<file path="src/rtl/encrypt_arbiter_if.sv">
// Requester and result-port handshake bundle for encrypt_arbiter.
// master = requesters/consumers side, slave = arbiter side.
interface encrypt_arbiter_if;
    logic       a_valid;
    logic [7:0] a_data;
    logic       a_last;
    logic       a_ready;
    logic       b_valid;
    logic [7:0] b_data;
    logic       b_last;
    logic       b_ready;
    logic       ya_valid;
    logic [7:0] ya_data;
    logic       ya_last;
    logic       ya_ready;
    logic       yb_valid;
    logic [7:0] yb_data;
    logic       yb_last;
    logic       yb_ready;

    modport master (
        output a_valid, a_data, a_last, b_valid, b_data, b_last, ya_ready, yb_ready,
        input  a_ready, b_ready, ya_valid, ya_data, ya_last, yb_valid, yb_data, yb_last
    );

    modport slave (
        input  a_valid, a_data, a_last, b_valid, b_data, b_last, ya_ready, yb_ready,
        output a_ready, b_ready, ya_valid, ya_data, ya_last, yb_valid, yb_data, yb_last
    );
endinterface

</file>
<file path="src/rtl/encrypt_arbiter.sv">
// Two-port arbiter sharing one encrypt_unit: burst grants, tagged in-flight tracking
// through the engine latency, and credit-guarded per-port result FIFOs.
module encrypt_arbiter #(
    parameter int unsigned FIFO_DEPTH = 4,
    parameter int unsigned MAX_BURST  = 8,
    parameter int unsigned ENC_LAT    = 2
) (
    input  logic             clk,
    input  logic             rst,
    encrypt_arbiter_if.slave bus,
    output logic             enc_en,
    output logic [7:0]       enc_din,
    input  logic [7:0]       enc_dout,
    input  logic             enc_v,
    output logic             err
);
    localparam int unsigned AW = (FIFO_DEPTH > 1) ? $clog2(FIFO_DEPTH) : 1;
    localparam int unsigned PW = AW + 1;
    localparam int unsigned CW = $clog2(FIFO_DEPTH + 1);

    typedef enum logic [1:0] {StIdle, StOwnA, StOwnB} state_e;

    state_e        state_q, state_d;
    logic          rr_q, rr_d;  // 0 = A next, 1 = B next
    logic [7:0]    burst_q, burst_d;
    logic [CW-1:0] credit_q [2];
    logic [CW-1:0] credit_d [2];
    logic [ENC_LAT-1:0] tag_v_q, tag_p_q, tag_l_q;
    logic [8:0]    mem_q [2][FIFO_DEPTH];
    logic [PW-1:0] wr_q [2];
    logic [PW-1:0] rd_q [2];
    logic          err_q;

    logic       owner, own_valid, own_last, own_ready, xfer, push;
    logic [7:0] own_data;
    logic [1:0] xfer_p, push_p, pop, y_valid, y_ready;
    logic [8:0] y_head [2];

    always_comb begin
        owner     = (state_q == StOwnB);
        own_valid = owner ? bus.b_valid : bus.a_valid;
        own_data  = owner ? bus.b_data  : bus.a_data;
        own_last  = owner ? bus.b_last  : bus.a_last;
        own_ready = (state_q != StIdle) && (credit_q[owner] != '0);
        xfer      = own_valid && own_ready;
        xfer_p    = {xfer && owner, xfer && !owner};
    end

    assign bus.a_ready = own_ready && (state_q == StOwnA);
    assign bus.b_ready = own_ready && (state_q == StOwnB);
    assign enc_en      = xfer;
    assign enc_din     = xfer ? own_data : 8'h00;

    always_comb begin
        state_d = state_q;
        rr_d    = rr_q;
        burst_d = burst_q;
        unique case (state_q)
            StIdle: begin
                burst_d = '0;
                if (bus.a_valid && bus.b_valid) state_d = rr_q ? StOwnB : StOwnA;
                else if (bus.a_valid)           state_d = StOwnA;
                else if (bus.b_valid)           state_d = StOwnB;
            end
            StOwnA, StOwnB: begin
                if (!own_valid) begin
                    state_d = StIdle;
                    rr_d    = !owner;
                end else if (xfer) begin
                    burst_d = burst_q + 8'd1;
                    if (own_last || (burst_d == 8'(MAX_BURST))) begin
                        state_d = StIdle;
                        rr_d    = !owner;
                    end
                end
            end
            default: state_d = StIdle;
        endcase
    end

    // Result FIFO status and credit bookkeeping, one lane per port.
    assign y_ready = {bus.yb_ready, bus.ya_ready};

    always_comb begin
        for (int i = 0; i < 2; i++) begin
            y_valid[i]  = (wr_q[i] != rd_q[i]);
            pop[i]      = y_valid[i] && y_ready[i];
            y_head[i]   = y_valid[i] ? mem_q[i][rd_q[i][AW-1:0]] : 9'h000;
            credit_d[i] = credit_q[i];
            if (xfer_p[i] && !pop[i])      credit_d[i] = credit_q[i] - CW'(1);
            else if (pop[i] && !xfer_p[i]) credit_d[i] = credit_q[i] + CW'(1);
        end
    end

    assign push   = tag_v_q[ENC_LAT-1] && enc_v;
    assign push_p = {push && tag_p_q[ENC_LAT-1], push && !tag_p_q[ENC_LAT-1]};

    assign bus.ya_valid = y_valid[0];
    assign bus.ya_data  = y_head[0][7:0];
    assign bus.ya_last  = y_head[0][8];
    assign bus.yb_valid = y_valid[1];
    assign bus.yb_data  = y_head[1][7:0];
    assign bus.yb_last  = y_head[1][8];
    assign err          = err_q;

    always_ff @(posedge clk or negedge rst) begin
        if (!rst) begin
            state_q <= StIdle;
            rr_q    <= 1'b0;
            burst_q <= '0;
            err_q   <= 1'b0;
            tag_v_q <= '0;
            tag_p_q <= '0;
            tag_l_q <= '0;
            for (int i = 0; i < 2; i++) begin
                credit_q[i] <= CW'(FIFO_DEPTH);
                wr_q[i]     <= '0;
                rd_q[i]     <= '0;
                for (int j = 0; j < FIFO_DEPTH; j++) mem_q[i][j] <= '0;
            end
        end else begin
            state_q <= state_d;
            rr_q    <= rr_d;
            burst_q <= burst_d;
            // Any disagreement between engine and tag stream is a protocol fault.
            err_q   <= err_q || (enc_v != tag_v_q[ENC_LAT-1]);
            tag_v_q[0] <= xfer;
            tag_p_q[0] <= owner;
            tag_l_q[0] <= own_last;
            for (int k = 1; k < ENC_LAT; k++) begin
                tag_v_q[k] <= tag_v_q[k-1];
                tag_p_q[k] <= tag_p_q[k-1];
                tag_l_q[k] <= tag_l_q[k-1];
            end
            for (int i = 0; i < 2; i++) begin
                credit_q[i] <= credit_d[i];
                if (push_p[i]) begin
                    mem_q[i][wr_q[i][AW-1:0]] <= {tag_l_q[ENC_LAT-1], enc_dout};
                    wr_q[i] <= wr_q[i] + PW'(1);
                end
                if (pop[i]) rd_q[i] <= rd_q[i] + PW'(1);
            end
        end
    end
endmodule
</file>
<file path="src/flat_wrapper.sv">
// flat-port wrapper written by rule: the top's interface ports become plain ports
module encrypt_arbiter_flat 
#(
    parameter int unsigned FIFO_DEPTH = 4,
    parameter int unsigned MAX_BURST  = 8,
    parameter int unsigned ENC_LAT    = 2
)
  (clk, rst, enc_en, enc_din, enc_dout, enc_v, err, bus_a_valid, bus_a_data, bus_a_last, bus_b_valid, bus_b_data, bus_b_last, bus_ya_ready, bus_yb_ready, bus_a_ready, bus_b_ready, bus_ya_valid, bus_ya_data, bus_ya_last, bus_yb_valid, bus_yb_data, bus_yb_last);
  encrypt_arbiter_if bus_i ();
  input  logic clk;
  input  logic rst;
  output logic enc_en;
  output logic [7:0] enc_din;
  input  logic [7:0] enc_dout;
  input  logic enc_v;
  output logic err;
  input wire logic [$bits(bus_i.a_valid)-1:0] bus_a_valid;
  input wire logic [$bits(bus_i.a_data)-1:0] bus_a_data;
  input wire logic [$bits(bus_i.a_last)-1:0] bus_a_last;
  input wire logic [$bits(bus_i.b_valid)-1:0] bus_b_valid;
  input wire logic [$bits(bus_i.b_data)-1:0] bus_b_data;
  input wire logic [$bits(bus_i.b_last)-1:0] bus_b_last;
  input wire logic [$bits(bus_i.ya_ready)-1:0] bus_ya_ready;
  input wire logic [$bits(bus_i.yb_ready)-1:0] bus_yb_ready;
  output wire logic [$bits(bus_i.a_ready)-1:0] bus_a_ready;
  output wire logic [$bits(bus_i.b_ready)-1:0] bus_b_ready;
  output wire logic [$bits(bus_i.ya_valid)-1:0] bus_ya_valid;
  output wire logic [$bits(bus_i.ya_data)-1:0] bus_ya_data;
  output wire logic [$bits(bus_i.ya_last)-1:0] bus_ya_last;
  output wire logic [$bits(bus_i.yb_valid)-1:0] bus_yb_valid;
  output wire logic [$bits(bus_i.yb_data)-1:0] bus_yb_data;
  output wire logic [$bits(bus_i.yb_last)-1:0] bus_yb_last;
  assign bus_i.a_valid = bus_a_valid;
  assign bus_i.a_data = bus_a_data;
  assign bus_i.a_last = bus_a_last;
  assign bus_i.b_valid = bus_b_valid;
  assign bus_i.b_data = bus_b_data;
  assign bus_i.b_last = bus_b_last;
  assign bus_i.ya_ready = bus_ya_ready;
  assign bus_i.yb_ready = bus_yb_ready;
  assign bus_a_ready = bus_i.a_ready;
  assign bus_b_ready = bus_i.b_ready;
  assign bus_ya_valid = bus_i.ya_valid;
  assign bus_ya_data = bus_i.ya_data;
  assign bus_ya_last = bus_i.ya_last;
  assign bus_yb_valid = bus_i.yb_valid;
  assign bus_yb_data = bus_i.yb_data;
  assign bus_yb_last = bus_i.yb_last;
  encrypt_arbiter #(.FIFO_DEPTH(FIFO_DEPTH), .MAX_BURST(MAX_BURST), .ENC_LAT(ENC_LAT)) u_core (.clk(clk), .rst(rst), .bus(bus_i), .enc_en(enc_en), .enc_din(enc_din), .enc_dout(enc_dout), .enc_v(enc_v), .err(err));
endmodule
</file>
<file path="config.mk">
export PLATFORM = ihp-sg13g2
export DESIGN_NAME = encrypt_arbiter_flat
export DESIGN_NICKNAME = d
export VERILOG_FILES = /design/src/rtl/encrypt_arbiter_if.sv /design/src/rtl/encrypt_arbiter.sv /design/src/flat_wrapper.sv
export SDC_FILE = /design/constraint.sdc
export NUM_CORES = 1
export LEC_CHECK = 0
export BUFFER_PORTS_ARGS = -buffer_cell sg13g2_buf_4
export CAP_MARGIN = 25
export CORE_MARGIN = 18
export CORE_UTILIZATION = 50
export CTS_BUF_LIST = sg13g2_buf_4
export DETAILED_ROUTE_END_ITERATION = 6
export GPL_TIMING_DRIVEN = 0
export PLACE_DENSITY = 0.76
export SLEW_MARGIN = 0
export SYNTH_ARGS = -nofsm -noshare
export SYNTH_HDL_FRONTEND = slang
export SYNTH_SLANG_ARGS = --single-unit
</file>
<file path="constraint.sdc">
create_clock -name clk -period 2.3 [get_ports clk]
set_input_delay 0.345 -clock clk [delete_from_list [all_inputs] [get_ports clk]]
set_output_delay 0.345 -clock clk [all_outputs]
set_load 0.01 [all_outputs]
</file>
==> results.yml, run 1 <==
synth:
  synth_area_leaders: "dfrbpq_1 (56%), mux2_1 (15%), mux4_1 (7.2%), xnor2_1 (2.9%), and2_1 (2.0%)"
  synth_seq_area_share: 0.5581
  yosysWarningCount: 1
  syn_area_mm2: 0.009480
  avgSynthCellArea_um2: 22.95
  syn_inst: 413
  synth_seq_cells: 108
  yosys.area.top_type: "dfrbpq_1"
  synth_top_area_frac: 0.5581
  ys.flop_type: "dfrbpq_1"
  syn_nets: 446
  synth_cell_type_count: 32
finish:
  nNetsFinal: 557
  areaGrowthSynthToFinish_pct: 14.16
  final_cell_mix: "dfrbpq_1 (108), mux2_1 (76), buf_4 (75)"
  final_cells: 526
  final_common_cell: "dfrbpq_1"
  diodes: 0
  post-route-util: 0.5794
  drive_above_1_share: 0.1806
sta:
  relSlewSlack: 0.8617
  setup_viol_count_final: 0
  fmax_ghz: 0.5074
  rsz0062_at_grt: "no"
  final-hold-violation-count: 0
  report.final.slew_viol_count: 0
  drv_fanout: 1
  tns_ns: 0
  layout_min_cycle_time_ns: 1.971
  fin_worst_skew_ns: 0.009602
  whs_ns: 0.1978
  min_period_over_period: 0.8569
  worstMarginPinSlew_ns: 0.3468
detailed_routing:
  ant_nets: 0
  detail_route.wl_per_cell_um: 31.85
  metal3_length_um: 7962
  post-route-drc-count: 0
  wirelength_um: 16750
  wl_metal4_um: 335
  first_pass_iters: 4
  vias_per_cell: 6.646
  routed-via-count: 3496
  drt_iter0_markers: 185
  wirelength_metal2_um: 8453
flow_run:
  drv_cap: 0
placed_design:
  gp_congestion: 0.5897
  dp.cells: 505
  portBuffers: 56
  detailed_place_hpwl_um: 12920
setup_path:
  r2r_cells: 8
  worstSetupStartpointType: "flop"
  worst_setup_path_end_kind: "output port"
  slowest_stage: "dfrbpq_1"
  r2r-end: "u_core.credit_q[0]"
  r2r-start: "u_core.state_q[1]"
  path_cells: "buf_8 > buf_1 > nand3b_1 > a21oi_2 > buf_2 > buf_1 > a22oi_1 > inv_1 > buf_4"
  crit_arrival_ns: 1.63
  worst-setup-path-type: "flop to output port"
  cp.required_ns: 1.96
  reg2reg_slack_ns: 0.86
  cp_max_fo: 8
  worst-path-buf-inv: 6
  crit_top_cell: "buf_1"
  critPathMaxStageDelay_ns: 0.21
  crit_family: "buffers and inverters"
pwr:
  powerDensity_mw_per_mm2: 585.8
  p_leak_nw: 569.0
  p_int_mw: 4.906
  p_sw_mw: 1.434
  power_frac_comb: 0.318
  pwr-share-seq: 0.576
  pwr-share-clk: 0.106
  p_sw_frac: 0.2261
  max-vdd-ir-drop_mv: 6.344
global_route:
  grt_max_degree: 17
  grt_pass1_vias: 3857
  grt_overflow: 0
  antenna_found_initial: 0
  grtUsageTotal: 0.07682
  grt_first_pass_wirelength_um: 26530
clock_tree:
  clk_latency_ns: 0.30
  h-tree-depth: 4
  cts_tree: "done"
  clkSinkCount: 108
  cts_made_buffers: 17
  cts-root-buf: "buf_4"
  clk_pin_slew_worst_paths_ns: 0.05
  cts-resized-gates: 0
  cts-hold-fix-buffers: 0
  cts_setup_buffers: 0
  cts_buffer_depth: 2
floorplanning:
  die_x_um: 173.7
  start_util: 0.5075
  fp.dieH_um: 173.7
  io_pins: 65
  core_area_mm2: 0.01868
  dieArea_mm2: 0.03017
  core.rowCount: 36
  tap-cell-count: 0
hold_path:
  min_from: "u_core.tag_p_q[0]"
  hold_end: "u_core.tag_p_q[1]"
  worstHoldPathCells: 0
  hold_path.class: "flop to flop"
outcome:
  violations: "fanout limit"
  status: "finished, violations left"
==> worst max path at each step <==
stage	depth (start not counted)	endpoint	slack, ns	startpoint
2_1_floorplan	5	enc_din[0]	1.14	bus_b_valid
3_3_place_gp	7	enc_din[4]	0.87	bus_b_valid
3_5_place_dp	9	enc_din[4]	0.66	u_core.state_q[1]
4_1_cts	9	enc_din[4]	0.32	u_core.state_q[1]
5_1_grt	9	enc_din[4]	0.17	u_core.state_q[1]
6_report	9	enc_din[4]	0.33	u_core.state_q[1]
==> final cells by class <==
class,count,area [um^2]
clock inverter,4,21.77
clock buffer,17,246.8
timing repair buffer,92,1074
buffer,38,408.2
multi-input combinational,249,3683
sequential,108,5291
inverter,18,97.98
fill,914,7858
==> flip-flops by register name (all words and copies together) (netlist names) <==
name	count
u_core.credit_q	6
u_core.state_q	2
u_core.tag_l_q	2
u_core.mem_q	72
u_core.wr_q	6
u_core.err	1
u_core.tag_p_q	2
u_core.rr_q	1
u_core.tag_v_q	2
u_core.rd_q	6
u_core.burst_q	8
==> worst register-to-register path, stage by stage, from the launching register on <==
cell and delay, ns:
dfrbpq_1 0.21, buf_8 0.09, buf_1 0.15, nand3b_1 0.16, a21oi_2 0.16, buf_2 0.13
buf_1 0.18, xnor2_1 0.14, xnor2_1 0.10
==> stage by stage <==
stage | setup slack, ns | power (mW) | instance area (um^2)
6_report | 0.3292 | 6.340 | 10820
5_1_grt | 0.1742 | 6.628 | 10820
4_1_cts | 0.3208 | 6.375 | 10820
3_5_place_dp | 0.6557 | 5.718 | 10550
3_3_place_gp | 0.8676 | 5.589 | 10290
2_1_floorplan | 1.137 | 4.990 | 9480
==> metal layers <==
layer,up-vias,part of all wire,track usage
Metal4,0,0.020,0
Metal1,1788,-,-
Metal5,-,0,0
Metal3,56,0.48,0.1272
Metal2,1652,0.50,0.1870
==> power by group through the flow <==
stage	clock network (mW)	registers [mW]	logic (mW)
3_3_place_gp	0	3.66	1.92
6_report	0.672	3.65	2.01
2_1_floorplan	0	3.61	1.38
3_5_place_dp	0	3.69	2.03
4_1_cts	0.680	3.65	2.04
5_1_grt	0.741	3.70	2.19
==> synthesized netlist by cell type (11+ instances only) <==
cell      instances
mux2_1           76
and2_1           21
xnor2_1          19
inv_1            18
buf_1            19
nand2_1          11
dfrbpq_1        108
buf_2            11
a21oi_1          15
mux4_1           18
a22oi_1          12
==> logic make-up (layout without fill, tap and decap cells) <==
logic type,after synthesis,after routing,share of synthesized area
xor+xnor,23,23,0.03522
flops,108,108,0.5581
compound gates,47,47,0.05220
mux,94,94,0.2178
simple gates,85,85,0.08326
buf+inv,56,169,0.05340
No activity file was read; power rests on OpenSTA's default activity.
==> run 2, diff against run 1 <==
Settings changed: CTS_BUF_LIST sg13g2_buf_4 to sg13g2_buf_2 sg13g2_buf_4 sg13g2_buf_8, REMOVE_ABC_BUFFERS set to 1, TNS_END_PERCENT set to 1.
==> run 2 against run 1 <==
Compared with the run above:
- the flow still finishes with violations (fanout limit)
- core utilization decreased by 0.48 points
- clock power increased by 44%
- via count decreased by 3.0%
- register-to-register slack got worse by 0.18 ns
- die area unchanged
- wire length decreased by 0.98%
- global-route usage decreased by 0.24 points
- sequential cell count unchanged
- critical path depth unchanged
- non-clock buffer count decreased by 22
- highest routed layer unchanged
==> results.yml, run 2 (synthesis gave the netlist of run 1 again) <==
outcome:
  status: "finished, violations left"
  violations: "fanout limit"
clock_tree:
  cts_tree: "done"
  cts-root-buf: "buf_4"
  clk_pin_slew_worst_paths_ns: 0.04
  clk_latency_ns: 0.33
  cts-resized-gates: 0
  h-tree-depth: 4
  cts-hold-fix-buffers: 0
  cts_made_buffers: 17
  cts_buffer_depth: 2
  cts_setup_buffers: 0
  clkSinkCount: 108
detailed_routing:
  vias_per_cell: 6.728
  detail_route.wl_per_cell_um: 32.91
  routed-via-count: 3391
  wirelength_um: 16590
  post-route-drc-count: 0
  first_pass_iters: 4
  drt_iter0_markers: 171
  ant_nets: 0
sta:
  tns_ns: 0
  rsz0062_at_grt: "no"
  min_period_over_period: 0.9147
  relSlewSlack: 0.8442
  final-hold-violation-count: 0
  fin_worst_skew_ns: 0.004510
  drv_fanout: 1
  worstMarginPinSlew_ns: 0.3908
  fmax_ghz: 0.4753
  layout_min_cycle_time_ns: 2.104
  setup_viol_count_final: 0
  report.final.slew_viol_count: 0
setup_path:
  worst_setup_path_end_kind: "output port"
  cp.required_ns: 1.96
  cp_max_fo: 8
  crit_arrival_ns: 1.76
  worstSetupStartpointType: "flop"
  worst-setup-path-type: "flop to output port"
floorplanning:
  fp.dieH_um: 173.7
  tap-cell-count: 0
  io_pins: 65
  core.rowCount: 36
  die_x_um: 173.7
  dieArea_mm2: 0.03017
  start_util: 0.5075
  core_area_mm2: 0.01868
finish:
  nNetsFinal: 535
  areaGrowthSynthToFinish_pct: 13.22
  largest_register_ffs: 72
  fin_area_mm2: 0.01073
  diodes: 0
  final_cell_mix: "dfrbpq_1 (108), mux2_1 (76), buf_4 (65)"
  drive_above_1_share: 0.1667
  regMostFlops: "u_core.mem_q"
  final_common_cell: "dfrbpq_1"
  biggestRegsByFlops: "u_core.mem_q (72), u_core.burst_q (8)"
pwr:
  fin_total_pwr_mw: 6.550
  powerDensity_mw_per_mm2: 610.2
  pwr-share-seq: 0.561
  p_sw_frac: 0.2231
  p_leak_nw: 573.2
  p_sw_mw: 1.461
  pwr-share-clk: 0.147
  power_frac_comb: 0.292
  max-vdd-ir-drop_mv: 7.456
  p_int_mw: 5.088
flow_run:
  drv_cap: 0
global_route:
  grtUsageTotal: 0.07440
  antenna_found_initial: 0
  grt_max_degree: 17
  grt_first_pass_wirelength_um: 25630
  grt_pass1_vias: 3653
  grt_overflow: 0
placed_design:
  gp_congestion: 0.5806
  detailed_place_hpwl_um: 12650
  portBuffers: 64
  placed_area_mm2: 0.01032
hold_path:
  hold_path.class: "flop to flop"
==> run 2: cell type report <==
class                           instances  area (um^2)
Clock buffer                           17        391.9
Clock inverter                          4        21.77
Fill cell                             918         7947
Inverter                               18        97.98
Multi-Input combinational cell        249         3683
Sequential cell                       108         5291
Timing Repair Buffer                  108         1248
==> run 2: per-stage QoR <==
stage	setup WS [ns]	hold WS, ns	util	instances
after floorplan	0.7835	0.1836	-	375
after global placement	0.2986	0.1850	0.5354	439
after detailed placement	0.5620	0.1879	0.5524	483
after CTS	0.1880	0.1982	0.5746	504
after global routing	0.06155	0.1996	0.5746	504
final	0.1961	0.1960	0.5746	504
==> run 2: worst paths after layout <==
check                             startpoint                  to  slack, ns  cells past startpoint
setup / recovery           u_core.state_q[0]          enc_din[2]       0.20                      9
hold / removal             u_core.tag_p_q[0]   u_core.tag_p_q[1]       0.20                      0
setup reg to reg           u_core.state_q[0]  u_core.credit_q[1]       0.68                      9
hold reg to reg            u_core.tag_p_q[0]   u_core.tag_p_q[1]       0.20                      0
max in group asynchronous                rst      u_core.wr_q[0]       1.19                      5
min in group asynchronous                rst    u_core.mem_q[70]       0.34                      2
==> run 2: layer usage <==
layer	share of wire	GRT usage	vias to the layer above	routed length [um]
Metal5	0	0	-	0
Metal4	0.013	0	0	217
Metal3	0.47	0.1233	36	7803
Metal2	0.52	0.1809	1610	8566
Metal1	-	-	1745	-
==> run 2: power by group through the flow <==
stage / logic, mW / registers (mW) / clock network, mW
floorplan: 1.15 / 3.72 / 0
global placement: 1.66 / 3.82 / 0
detailed placement: 1.92 / 3.70 / 0
CTS: 1.93 / 3.67 / 0.980
global route: 2.07 / 3.72 / 1.04
finish: 1.91 / 3.68 / 0.965
==> run 2: critical path, stage by stage (launching register included) <==
cell	delay [ns]
dfrbpq_1	0.19
buf_1	0.16
buf_1	0.17
nand3b_1	0.18
a21oi_2	0.08
buf_1	0.17
buf_1	0.22
a22oi_1	0.10
inv_1	0.05
buf_4	0.10
==> run 3, diff against run 2 <==
Settings changed: ABC_CLOCK_PERIOD_IN_PS set to 2000.
Clock period 2.3 ns to 2 ns, I/O delays scaled along.
==> run 3 against run 2 <==
Compared with the run above:
- the run still ends with fanout limit unresolved
- first-iteration DRC count down 11%
- clock skew about the same
- sequential cell count unchanged
- die area unchanged
- cell count up 0.40%
- count of clock-buffer cells in the layout unchanged
- largest cell class unchanged
- largest power group unchanged
==> results.yml, run 3 (synthesis gave the netlist of run 1 again) <==
placed_design:
  detailed_place_hpwl_um: 12650
  dp_slack_ns: 0.3070
  portBuffers: 64
  gp_congestion: 0.5806
  dp.cells: 483
  placed_area_mm2: 0.01032
pwr:
  max-vdd-ir-drop_mv: 8.534
  p_leak_nw: 572.5
  powerDensity_mw_per_mm2: 701.0
  fin_total_pwr_mw: 7.548
finish:
  biggestRegsByFlops: "u_core.mem_q (72), u_core.burst_q (8)"
  areaGrowthSynthToFinish_pct: 13.57
  largest_register_ffs: 72
  final_cell_mix: "dfrbpq_1 (108), mux2_1 (76), buf_4 (66)"
  diodes: 0
  fin_area_mm2: 0.01077
  final_common_cell: "dfrbpq_1"
  final_cells: 506
  regMostFlops: "u_core.mem_q"
  post-route-util: 0.5763
  drive_above_1_share: 0.1798
  nNetsFinal: 537
clock_tree:
  clk_latency_ns: 0.33
  clkSinkCount: 108
  h-tree-depth: 4
  cts_tree: "done"
  cts_buffer_depth: 2
  cts-hold-fix-buffers: 0
  clk_pin_slew_worst_paths_ns: 0.04
  cts-root-buf: "buf_4"
  cts_made_buffers: 17
floorplanning:
  die_x_um: 173.7
  core.rowCount: 36
  io_pins: 65
  core_area_mm2: 0.01868
  tap-cell-count: 0
  dieArea_mm2: 0.03017
  start_util: 0.5075
  fp.dieH_um: 173.7
global_route:
  grtUsageTotal: 0.07456
  grt_first_pass_wirelength_um: 25700
  grt_pass1_vias: 3652
  grt_overflow: 0
  grt_max_degree: 17
  antenna_found_initial: 0
sta:
  drv_fanout: 1
  layout_min_cycle_time_ns: 1.866
  final-hold-violation-count: 0
  min_period_over_period: 0.9328
  whs_ns: 0.1874
  setup_viol_count_final: 0
  tns_ns: 0
  rsz0062_at_grt: "no"
  fin_worst_skew_ns: 0.004361
  relSlewSlack: 0.8436
  report.final.slew_viol_count: 0
  setup_slack_ns: 0.1344
  fmax_ghz: 0.5360
  worstMarginPinSlew_ns: 0.3922
outcome:
  violations: "fanout limit"
  status: "finished, violations left"
detailed_routing:
  detail_route.wl_per_cell_um: 32.90
  post-route-drc-count: 0
  ant_nets: 0
  vias_per_cell: 6.672
  routed-via-count: 3376
  wirelength_um: 16650
  drt_iter0_markers: 152
  first_pass_iters: 4
setup_path:
  crit_top_cell: "buf_4"
  cp_max_fo: 8
  crit_start: "u_core.state_q[0]"
  crit_arrival_ns: 1.57
  worst_setup_path_end_kind: "output port"
  slowest_stage: "dfrbpq_1"
  worstSetupStartpointType: "flop"
  worst-setup-path-type: "flop to output port"
  critPathMaxStageDelay_ns: 0.19
  cp.required_ns: 1.70
  r2r-start: "u_core.state_q[0]"
  reg2reg_slack_ns: 0.51
  path_cells: "buf_1 > buf_2 > nand3b_1 > a21oi_2 > buf_4 > a22oi_1 > inv_1 > buf_4"
hold_path:
  min_from: "bus_ya_ready"
  hold_path.class: "input pin to flop"
flow_run:
  drv_cap: 0
## run 3: layer usage
metal / global-route usage / vias up / wire [um]
Metal1: - / 1747 / -
Metal5: 0 / - / 0
Metal2: 0.1819 / 1586 / 8531
Metal4: 0 / 0 / 299
Metal3: 0.1231 / 43 / 7814
## run 3: what timing repair did
action	in CTS	in global routing
setup buffers	0	3
resized for setup	4	4
setup endpoints to repair	14	17
gates cloned	0	0
## run 3: layout make-up
| type | count | area (um^2) |
|---|---|---|
| multi-input cells | 249 | 3683 |
| clock buffers | 17 | 391.9 |
| repair buffers | 110 | 1281 |
| fillers | 913 | 7914 |
| inverters | 18 | 97.98 |
| flip-flops and latches | 108 | 5291 |
| clock inverters | 4 | 21.77 |
## run 3: final timing paths
check | cells past startpoint | end
worst max-delay path | 8 | enc_din[2]
worst min-delay path | 3 | u_core.rd_q[4]
worst max register to register | 7 | u_core.burst_q[2]
worst min register to register | 0 | u_core.tag_p_q[1]
max in group asynchronous | 5 | u_core.wr_q[0]
min in group asynchronous | 2 | u_core.mem_q[70]
## run 3: critical path: cells and delay by family, from the launching register on
family | cells | cell delay, ns
AND/OR/NAND/NOR | 1 | 0.18
buffers and inverters | 5 | 0.63
flip-flops | 1 | 0.19
AO/OA/AOI/OAI | 2 | 0.24
## run 3: report_power, final
group,internal [mW],switching [mW]
clock,0.609,0.497
sequential,3.92,0.307
combinational,1.33,0.880
total,5.86,1.68
